### config.mk
export PLATFORM = asap7
export DESIGN_NAME = jamma_input_debounce
export DESIGN_NICKNAME = d
export VERILOG_FILES = /design/src/rtl/jamma_pkg.sv /design/src/rtl/jamma_evt_fifo.sv /design/src/rtl/jamma_input_debounce.sv
export SDC_FILE = /design/constraint.sdc
export NUM_CORES = 1
export LEC_CHECK = 0
export ABC_AREA = 0
export BUFFER_PORTS_ARGS = -buffer_cell BUFx2_ASAP7_75t_R
export CORE_ASPECT_RATIO = 1.1
export CORE_MARGIN = 1
export CORE_UTILIZATION = 50
export CORNER = WC
export DETAILED_ROUTE_END_ITERATION = 7
export HOLD_SLACK_MARGIN = 10.0
export PLACE_DENSITY = 0.71
export SLEW_MARGIN = 25
export SYNTH_ARGS = -nofsm -noshare
export SYNTH_HDL_FRONTEND = slang
export SYNTH_SLANG_ARGS = --single-unit
### constraint.sdc
# times in ps, capacitances in fF
create_clock -name clk -period 640 [get_ports clk]
set_clock_uncertainty 5 [all_clocks]
set_input_delay 64 -clock clk [delete_from_list [all_inputs] [get_ports clk]]
set_output_delay 64 -clock clk [all_outputs]
set_load 0.5 [all_outputs]
### src/rtl/jamma_pkg.sv
// Shared constants and helpers for the JAMMA input conditioning path.
// Build option: JAMMA_EVT_TIMESTAMP_EN widens events with a 16-bit tick timestamp.
package jamma_pkg;

    localparam int JAMMA_NUM_IN = 29;
    localparam int JAMMA_IDX_W  = 5;
    localparam int JAMMA_TS_W   = 16;

`ifdef JAMMA_EVT_TIMESTAMP_EN
    localparam bit JAMMA_TS_EN = 1'b1;
`else
    localparam bit JAMMA_TS_EN = 1'b0;
`endif

    // Event word layout: {[ts], level, index}
    localparam int JAMMA_EVT_IDX_LSB = 0;
    localparam int JAMMA_EVT_LVL_BIT = JAMMA_IDX_W;
    localparam int JAMMA_EVT_TS_LSB  = JAMMA_IDX_W + 1;
    localparam int JAMMA_EVT_W       = JAMMA_EVT_TS_LSB + (JAMMA_TS_EN ? JAMMA_TS_W : 0);

    function automatic logic [JAMMA_IDX_W-1:0] jamma_lowest_set(
        input logic [JAMMA_NUM_IN-1:0] vec
    );
        logic [JAMMA_IDX_W-1:0] idx;
        idx = '0;
        for (int i = JAMMA_NUM_IN - 1; i >= 0; i--) begin
            if (vec[i]) idx = JAMMA_IDX_W'(i);
        end
        return idx;
    endfunction

endpackage

### src/rtl/jamma_evt_fifo.sv
// Show-ahead synchronous FIFO for input change events; full/empty are registered.
module jamma_evt_fifo #(
    parameter int W     = 6,
    parameter int DEPTH = 8
) (
    input  logic                   clk,
    input  logic                   nReset,
    input  logic                   push_i,
    input  logic [W-1:0]           push_data_i,
    input  logic                   pop_i,
    output logic [W-1:0]           dout_o,
    output logic                   empty_o,
    output logic                   full_o,
    output logic [$clog2(DEPTH):0] count_o
);

    localparam int AW = $clog2(DEPTH);

    logic [W-1:0]  mem_q [DEPTH];
    logic [AW-1:0] wr_ptr_q;
    logic [AW-1:0] rd_ptr_q;
    logic [AW:0]   count_q;
    logic [AW:0]   count_d;
    logic          full_q;
    logic          empty_q;
    logic          do_push;
    logic          do_pop;

    // Requests against the wrong flag are dropped here, so callers may issue them freely.
    assign do_push = push_i & ~full_q;
    assign do_pop  = pop_i & ~empty_q;

    always_comb begin
        count_d = count_q;
        if (do_push && !do_pop) begin
            count_d = count_q + (AW+1)'(1);
        end else if (!do_push && do_pop) begin
            count_d = count_q - (AW+1)'(1);
        end
    end

    always_ff @(posedge clk or negedge nReset) begin
        if (!nReset) begin
            wr_ptr_q <= '0;
            rd_ptr_q <= '0;
            count_q  <= '0;
            full_q   <= 1'b0;
            empty_q  <= 1'b1;
            for (int i = 0; i < DEPTH; i++) begin
                mem_q[i] <= '0;
            end
        end else begin
            if (do_push) begin
                mem_q[wr_ptr_q] <= push_data_i;
                wr_ptr_q        <= wr_ptr_q + AW'(1);
            end
            if (do_pop) begin
                rd_ptr_q <= rd_ptr_q + AW'(1);
            end
            count_q <= count_d;
            full_q  <= (count_d == (AW+1)'(DEPTH));
            empty_q <= (count_d == '0);
        end
    end

    assign dout_o  = mem_q[rd_ptr_q];
    assign empty_o = empty_q;
    assign full_o  = full_q;
    assign count_o = count_q;

endmodule

### src/rtl/jamma_input_debounce.sv
// Synchronise, debounce and hold the 29 JAMMA inputs; queue level changes as events.
// Build option: JAMMA_EVT_TIMESTAMP_EN adds a 16-bit tick timestamp to each event.
module jamma_input_debounce
    import jamma_pkg::*;
#(
    parameter int SAMPLE_DIV = 16,
    parameter int DEB_LEN    = 4,
    parameter int FIFO_DEPTH = 8
) (
    input  logic                    clk,
    input  logic                    nReset,
    input  logic [JAMMA_NUM_IN-1:0] P_raw,
    output logic [JAMMA_NUM_IN-1:0] P_clean,
    output logic                    evt_valid,
    output logic [JAMMA_EVT_W-1:0]  evt_data,
    input  logic                    evt_pop,
    output logic                    ovf,
    input  logic                    ovf_clr
);

    localparam int              PRE_W   = (SAMPLE_DIV > 1) ? $clog2(SAMPLE_DIV) : 1;
    localparam logic [PRE_W-1:0] PRE_MAX = PRE_W'(SAMPLE_DIV - 1);
    localparam logic [3:0]      DEB_MAX = 4'(DEB_LEN - 1);

    logic [JAMMA_NUM_IN-1:0] sync1_q;
    logic [JAMMA_NUM_IN-1:0] sync2_q;
    logic [JAMMA_NUM_IN-1:0] clean_q;
    logic [JAMMA_NUM_IN-1:0] clean_d;
    logic [JAMMA_NUM_IN-1:0] pending_q;
    logic [JAMMA_NUM_IN-1:0] pending_d;
    logic [JAMMA_NUM_IN-1:0] flip;
    logic [JAMMA_NUM_IN-1:0] clear;
    logic [3:0]              deb_cnt_q [JAMMA_NUM_IN];
    logic [3:0]              deb_cnt_d [JAMMA_NUM_IN];
    logic [PRE_W-1:0]        pre_q;
    logic                    tick_q;
    logic                    ovf_q;
    logic                    ovf_d;
    logic                    collision;

    logic                    push;
    logic [JAMMA_IDX_W-1:0]  push_idx;
    logic [JAMMA_EVT_W-1:0]  push_word;
    logic                    fifo_full;
    logic                    fifo_empty;
    logic [$clog2(FIFO_DEPTH):0] fifo_count;

    // tick_q is high for exactly one clk, the cycle in which the prescaler reads 0 after a wrap.
    always_ff @(posedge clk or negedge nReset) begin
        if (!nReset) begin
            pre_q  <= '0;
            tick_q <= 1'b0;
        end else if (pre_q == PRE_MAX) begin
            pre_q  <= '0;
            tick_q <= 1'b1;
        end else begin
            pre_q  <= pre_q + PRE_W'(1);
            tick_q <= 1'b0;
        end
    end

`ifdef JAMMA_EVT_TIMESTAMP_EN
    logic [JAMMA_TS_W-1:0] ts_q;

    always_ff @(posedge clk or negedge nReset) begin
        if (!nReset) begin
            ts_q <= '0;
        end else if (tick_q) begin
            ts_q <= ts_q + JAMMA_TS_W'(1);
        end
    end
`endif

    always_comb begin
        clean_d = clean_q;
        flip    = '0;
        for (int i = 0; i < JAMMA_NUM_IN; i++) begin
            deb_cnt_d[i] = deb_cnt_q[i];
        end
        if (tick_q) begin
            for (int i = 0; i < JAMMA_NUM_IN; i++) begin
                if (sync2_q[i] == clean_q[i]) begin
                    deb_cnt_d[i] = '0;
                end else if (deb_cnt_q[i] == DEB_MAX) begin
                    clean_d[i]   = sync2_q[i];
                    deb_cnt_d[i] = '0;
                    flip[i]      = 1'b1;
                end else begin
                    deb_cnt_d[i] = deb_cnt_q[i] + 4'd1;
                end
            end
        end
    end

    // Scanner: lowest pending index first. A new flip on the bit being cleared wins,
    // so its level is picked up again by a later push rather than lost.
    always_comb begin
        push     = (|pending_q) & ~fifo_full;
        push_idx = jamma_lowest_set(pending_q);
        clear    = '0;
        if (push) begin
            clear[push_idx] = 1'b1;
        end
        pending_d = (pending_q & ~clear) | flip;
        collision = |(flip & pending_q & ~clear);
        ovf_d     = collision | (ovf_q & ~ovf_clr);
    end

    always_comb begin
        push_word = '0;
        push_word[JAMMA_EVT_IDX_LSB +: JAMMA_IDX_W] = push_idx;
        push_word[JAMMA_EVT_LVL_BIT]                = clean_q[push_idx];
`ifdef JAMMA_EVT_TIMESTAMP_EN
        push_word[JAMMA_EVT_TS_LSB +: JAMMA_TS_W]   = ts_q;
`endif
    end

    always_ff @(posedge clk or negedge nReset) begin
        if (!nReset) begin
            sync1_q   <= '1;
            sync2_q   <= '1;
            clean_q   <= '1;
            pending_q <= '0;
            ovf_q     <= 1'b0;
            for (int i = 0; i < JAMMA_NUM_IN; i++) begin
                deb_cnt_q[i] <= '0;
            end
        end else begin
            sync1_q   <= P_raw;
            sync2_q   <= sync1_q;
            clean_q   <= clean_d;
            pending_q <= pending_d;
            ovf_q     <= ovf_d;
            for (int i = 0; i < JAMMA_NUM_IN; i++) begin
                deb_cnt_q[i] <= deb_cnt_d[i];
            end
        end
    end

    // Event port handshake: evt_valid means evt_data holds the head entry; the entry is
    // consumed on any clk where evt_pop=1 and evt_valid=1; evt_pop with evt_valid=0 is a no-op.
    jamma_evt_fifo #(
        .W     (JAMMA_EVT_W),
        .DEPTH (FIFO_DEPTH)
    ) u_evt_fifo (
        .clk         (clk),
        .nReset      (nReset),
        .push_i      (push),
        .push_data_i (push_word),
        .pop_i       (evt_pop),
        .dout_o      (evt_data),
        .empty_o     (fifo_empty),
        .full_o      (fifo_full),
        .count_o     (fifo_count)
    );

    assert property (@(posedge clk) disable iff (!nReset)
        fifo_count <= ($clog2(FIFO_DEPTH)+1)'(FIFO_DEPTH));

    assign P_clean   = clean_q;
    assign evt_valid = ~fifo_empty;
    assign ovf       = ovf_q;

endmodule

## After elaboration in Yosys (flattened, before gate mapping)

Cells that the tools add are included.

- Equal/unequal tests: 60
- Order comparisons: 5
- Bitwise gates (word level): 44
- Multiplexer cells: 161
- Reduce and logical (&&, ||, !) cells: 38
- $add $sub $neg: 34

Operators by type and width:

| cell | count |
|---|---|
| $mux 4 | 61 |
| $mux 5 | 29 |
| $add 4x1->4 const B | 31 |
| $eq 4x2->1 const B | 29 |
| $and 29x29->29 | 3 |
| $reduce_and 3->1 | 29 |
| $mux 1 | 61 |
| $mux 29 | 2 |
| $reduce_or 29->1 | 2 |
| $bwmux 48 | 1 |
| $not 1->1 | 32 |
| $eq 1x1->1 | 29 |
| $not 29->29 | 1 |
| $or 29x29->29 | 1 |
| $bmux 6 s3 | 1 |
| $demux 6 s3 | 1 |
| $mux 6 | 3 |
| $eq 4x4->1 const B | 2 |
| $ge 4x4->1 const B | 2 |
| $not 3->4 | 2 |
| $add 3x1->3 const B | 2 |
| $lt 5x6->1 const B | 1 |
| $bmux 1 s5 | 1 |
| $demux 1 s5 | 1 |
| 8 further kinds | 15 |

- Output and inout port bits: 37
- Flip-flop bits (word level): 298
- Logic and storage cells: 419

## Longest topological paths before layout

- Word-level depth: 38
- Depth in mapped cells: 12

## Cells and area by module

From an unflattened synthesis, not the netlist that was laid out.

- Cell total of the unflattened synthesis: 1517
- Area total of the unflattened synthesis: 223.511 µm²

Modules (own cells, without submodules):

| module | area each (µm²) | instances | cells an instance |
|---|---|---|---|
| jamma_input_debounce | 176.403 | 1 | 1195 |
| jamma_evt_fifo | 47.108 | 1 | 322 |

## Least setup slack after synthesis

No wires, ideal clock.

- Kind: flip-flop to flip-flop
- Start point: register pending_q[22]
- End point: register u_evt_fifo.mem_q[23] (netlist bit)
- Slack: 16.4 ps
- Stages on the path, launching flop included: 13
- Arrival time: 606.5 ps
- Clock period less this slack: 623.6 ps
- Setup time: 12.1 ps
- Path buffers: 2
- Path through: DFFASRHQNx1 > NAND2x2 > AOI21x1 > OA211x2 > OA21x2 > OAI21x1 > AOI22x1 > BUFx3 > AO32x1 > OR3x1 > AO33x2 > BUFx4f > OA22x2

- Cells in the longest elaborated chain, start to end: 26
- Elaborated cells between the ends (all ways): 29
- Classes of those cells: mux: 26; bitwise: 2; reduce/logical: 1

RTL lines:

| what | line | text |
|---|---|---|
| start, declared | jamma_input_debounce.sv:29 | `logic [JAMMA_NUM_IN-1:0] pending_q;` |
| start signal, assigned | jamma_input_debounce.sv:132 | `pending_q <= pending_d;` |
| $mux 5 (23 in series) | jamma_pkg.sv:27 | `if (vec[i]) idx = JAMMA_IDX_W'(i);` |
| $bmux 1 s5 | jamma_input_debounce.sv:112 | `push_word[JAMMA_EVT_LVL_BIT] = clean_q[push_idx];` |
| $mux 1 (implied by the code) | jamma_input_debounce.sv:112 |  |
| $bwmux 48 | jamma_evt_fifo.sv:54 | `mem_q[wr_ptr_q] <= push_data_i;` |
| end signal, assigned by index | jamma_evt_fifo.sv:54 |  |
| end, declared | jamma_evt_fifo.sv:19 | `logic [W-1:0] mem_q [DEPTH];` |

Several ways; a longest one is shown, not always the timed one. The select of a mux whose other input is x is not followed.
A chain may end at the register's enable or synchronous reset.

## Final worst setup path

Same ends and word-level chain as after synthesis.

==> results.py <==
metrics = {
    "status": {
        "status": "finished clean",
    },
    "setup_path": {
        "cp_data_required_time_ps": 746,
        "crit_start": "pending_q[22]",
        "worst_ep_arrival_time_ps": 731,
        "reg2regPathDepth": 10,
        "critPathSlowestCell": "DFFASRHQNx1",
        "cpPeakStageDelay_ps": 122,
        "critPathMaxFanout": 14,
        "r2r_setup_slack_ps": 16,
        "critical_path_class": "flop to flop",
        "crit_path_frequent_cell": "AO21x1",
        "cp_cell_sequence": "NAND2x1, OAI22x1, AO211x2, AO21x1, AO21x1, AND3x4, AO221x1, OR3x1, AO33x2, OA22x2",
        "cp-end-kind": "flop",
        "startpoint_type": "flop",
        "reg2reg_to": "u_evt_fifo.mem_q[23]",
        "timing.rr.start": "pending_q[22]",
    },
    "timing": {
        "slew_viol_final": 0,
        "relSlewSlack": 0.379,
        "period_needed_ps": 624,
        "setup_tns_ps": 0,
        "finalCritPeriodShare": 0.975,
        "hold_viol": 0,
        "finalSetupViolCount": 0,
        "worstMarginPinSlew_ps": 199,
        "fin_ws_ps": 15.9,
        "fmax_ghz": 1.60,
        "rsz0062_at_grt": "no",
    },
    "die": {
        "die_area_um2": 534,
        "io_pins": 70,
        "die_w_um": 22.1,
        "floorplan.initialDensity": 0.507,
        "core-area_um2": 439,
        "die-height_um": 24.1,
        "fp-row-count": 81,
    },
    "routing": {
        "drt_iter0_drc": 548,
        "drc": 0,
        "firstDrtPassIters": 4,
        "wire_per_inst_um": 2.04,
        "via_per_inst": 7.09,
        "num_vias": 15573,
        "postRouteAntennaNets": 0,
        "totalWireLength_um": 4470,
    },
    "job": {
        "cap_violations": 0,
    },
    "yosys": {
        "synth_top_area_share": 0.507,
        "ys_async_sr_fraction": 1.00,
        "syn_inst": 1526,
        "avgSynthCellArea_um2": 0.146,
        "ys_seq_elements": 298,
        "synth_area_leader_cell": "DFFASRHQNx1",
        "yosysWarningCount": 1,
        "yosys-top-cells-area": "DFFASRHQNx1, AO21x1, NAND2x1",
        "synthDistinctLibCells": 38,
        "synth-main-ff-cell": "DFFASRHQNx1",
        "syn-cell-area_um2": 223,
        "ys_seq_area_frac": 0.507,
    },
    "clocking": {
        "htreeDepth": 1,
        "clk_path_buf_depth": 3,
        "cts_tree": "done",
        "cts.clk_slew.worst_paths_ps": 23,
        "clkLatencyLatePin_ps": 127,
        "cts_buffers": 18,
        "root_buffer": "BUFx8",
        "cts.sinks": 298,
    },
    "global_routing": {
        "grt_pass1_vias": 14118,
        "grt_pass1_wl_um": 7070,
        "grt_start_max_net_pins": 52,
        "grt.overflow.total": 0,
        "grt_use_total": 0.101,
    },
    "power_and_ir_drop": {
        "p_leak_nw": 2730,
        "p_per_area_mw_per_mm2": 3260,
        "peakVddDrop_mv": 2.41,
    },
    "finish": {
        "n_antenna_cell": 0,
        "nets": 2054,
        "fill_cells": 2243,
        "register_area_um2": 113,
        "multi_input_area_um2": 95.2,
        "drive_gt1_frac": 0.258,
        "synthToLayoutAreaGrowth_pct": 17.5,
    },
    "placed_design": {
        "post-place-ws_ps": 10.9,
        "dp_hpwl_um": 3270,
        "gp_congestion": 0.609,
        "io_buffers": 69,
    },
    "worst_hold_path": {
        "hold-path-cell-count": 4,
        "holdPathEnd": "sync1_q[3]",
        "holdCritStartpoint": "P_raw[3]",
        "hp-class": "input port to flop",
    },
}
## flip-flops by register name, summed over array words and instances, names as in the netlist, 4 cells and up
signal	cells
P_clean	29
deb_cnt_q	116
pending_q	29
pre_q	4
sync1_q	29
sync2_q	29
u_evt_fifo.count_o	4
u_evt_fifo.mem_q	48
## per-layer routing
layer | track usage | wire (um) | part of all wire
M3 | 0.224 | 2410 | 0.54
M6 | 0 | 0 | 0
M7 | 0.00198 | 10 | 0.0022
M2 | 0.230 | 1530 | 0.34
M5 | 0.0217 | 127 | 0.028
M4 | 0.0141 | 395 | 0.088
## critical path, delay by kind of cell (launching register included)
kind               cells  cell delay (ps)
AOI/OAI and AO/OA      7              332
DFF                    1              122
and+or+nand+nor        3              149
## final cells by class
cell class / count / area share
flip-flops and latches: 298 / 0.431
multi-input cells: 938 / 0.363
repair buffers: 243 / 0.0712
tie cells: 298 / 0.0498
inverters: 224 / 0.0375
clock buffers: 25 / 0.0248
well taps: 162 / 0.0180
clock inverters: 7 / 0.00395
## placed cells by master, fill, tap and decap left out, drive strengths merged, types with 13 or more instances in the layout
cell type,netlist,layout
AOI21,16,16
OR4,16,16
OAI21,41,41
NAND2,117,117
DFFASRHQN,298,298
OR2,13,13
NOR2,78,78
TIEHI,1,298
AND4,31,31
AND3,85,85
AO21,176,176
OR3,62,62
INV,224,229
OR5,15,15
XNOR2,27,27
OAI22,14,14
XOR2,28,28
BUF,65,268
AND2,42,42
AO22,16,16
OA21,92,92
OA211,33,33
## report_power, final
| group | total [W] | leakage [nW] | switching (W) | internal [W] |
|---|---|---|---|---|
| clock | 0.000320 | 148 | 0.000151 | 0.000170 |
| sequential | 0.000321 | 608 | 0.0000198 | 0.000301 |
| combinational | 0.000212 | 1980 | 0.000110 | 0.0000994 |
## cells in the mapped netlist (all sizes together), types with 2 or more instances
master and instances:
OR3 62, OA21 92, AO22 16, OAI21 41, AND4 31, OR2 13
AO221 5, XNOR2 27, NAND2 117, AOI21 16, AND2 42, AO32 9
OR5 15, NOR2 78, XOR2 28, INV 224, NAND3 2, AND3 85
OA211 33, DFFASRHQN 298, OA22 4, OR4 16, AO211 2, BUF 65
OAI22 14, AND5 2, AOI211 9, AO21 176
## how the worst max path moves through the flow
stage	cells after the start	end
floorplan	12	u_evt_fifo.mem_q[23]
global placement	10	ovf
detailed placement	10	ovf
CTS	11	u_evt_fifo.mem_q[23]
global route	11	u_evt_fifo.mem_q[23]
finish	10	u_evt_fifo.mem_q[23]
## repair_timing
item,4_1_cts,5_1_grt
setup endpoints to repair,0,15
hold buffers,117,0
setup buffers,0,7
hold endpoints to repair,76,0
## metrics by stage
step                      hold WS (ps)  utilization  cells  total power (W)  instance area [um2]
after floorplan                   16.2            -   1823         0.000479                  236
after global placement            62.3        0.558   2039         0.000522                  245
after detailed placement          62.8        0.558   2039         0.000524                  245
after CTS                         11.1        0.595   2188         0.000854                  261
after global routing              10.8        0.596   2195         0.000883                  262
final                             12.2        0.596   2195         0.000853                  262
## cell families after synthesis
| family | Yosys count | synth area share |
|---|---|---|
| and+or+nand+nor | 464 | 0.189 |
| xor gates and xnor gates | 55 | 0.0396 |
| buffers and inverters | 289 | 0.0664 |
| DFF | 298 | 0.507 |
| other | 1 | 0.000196 |
| AOI/OAI and AO/OA | 419 | 0.198 |
(Power assumes the default switching activity.)
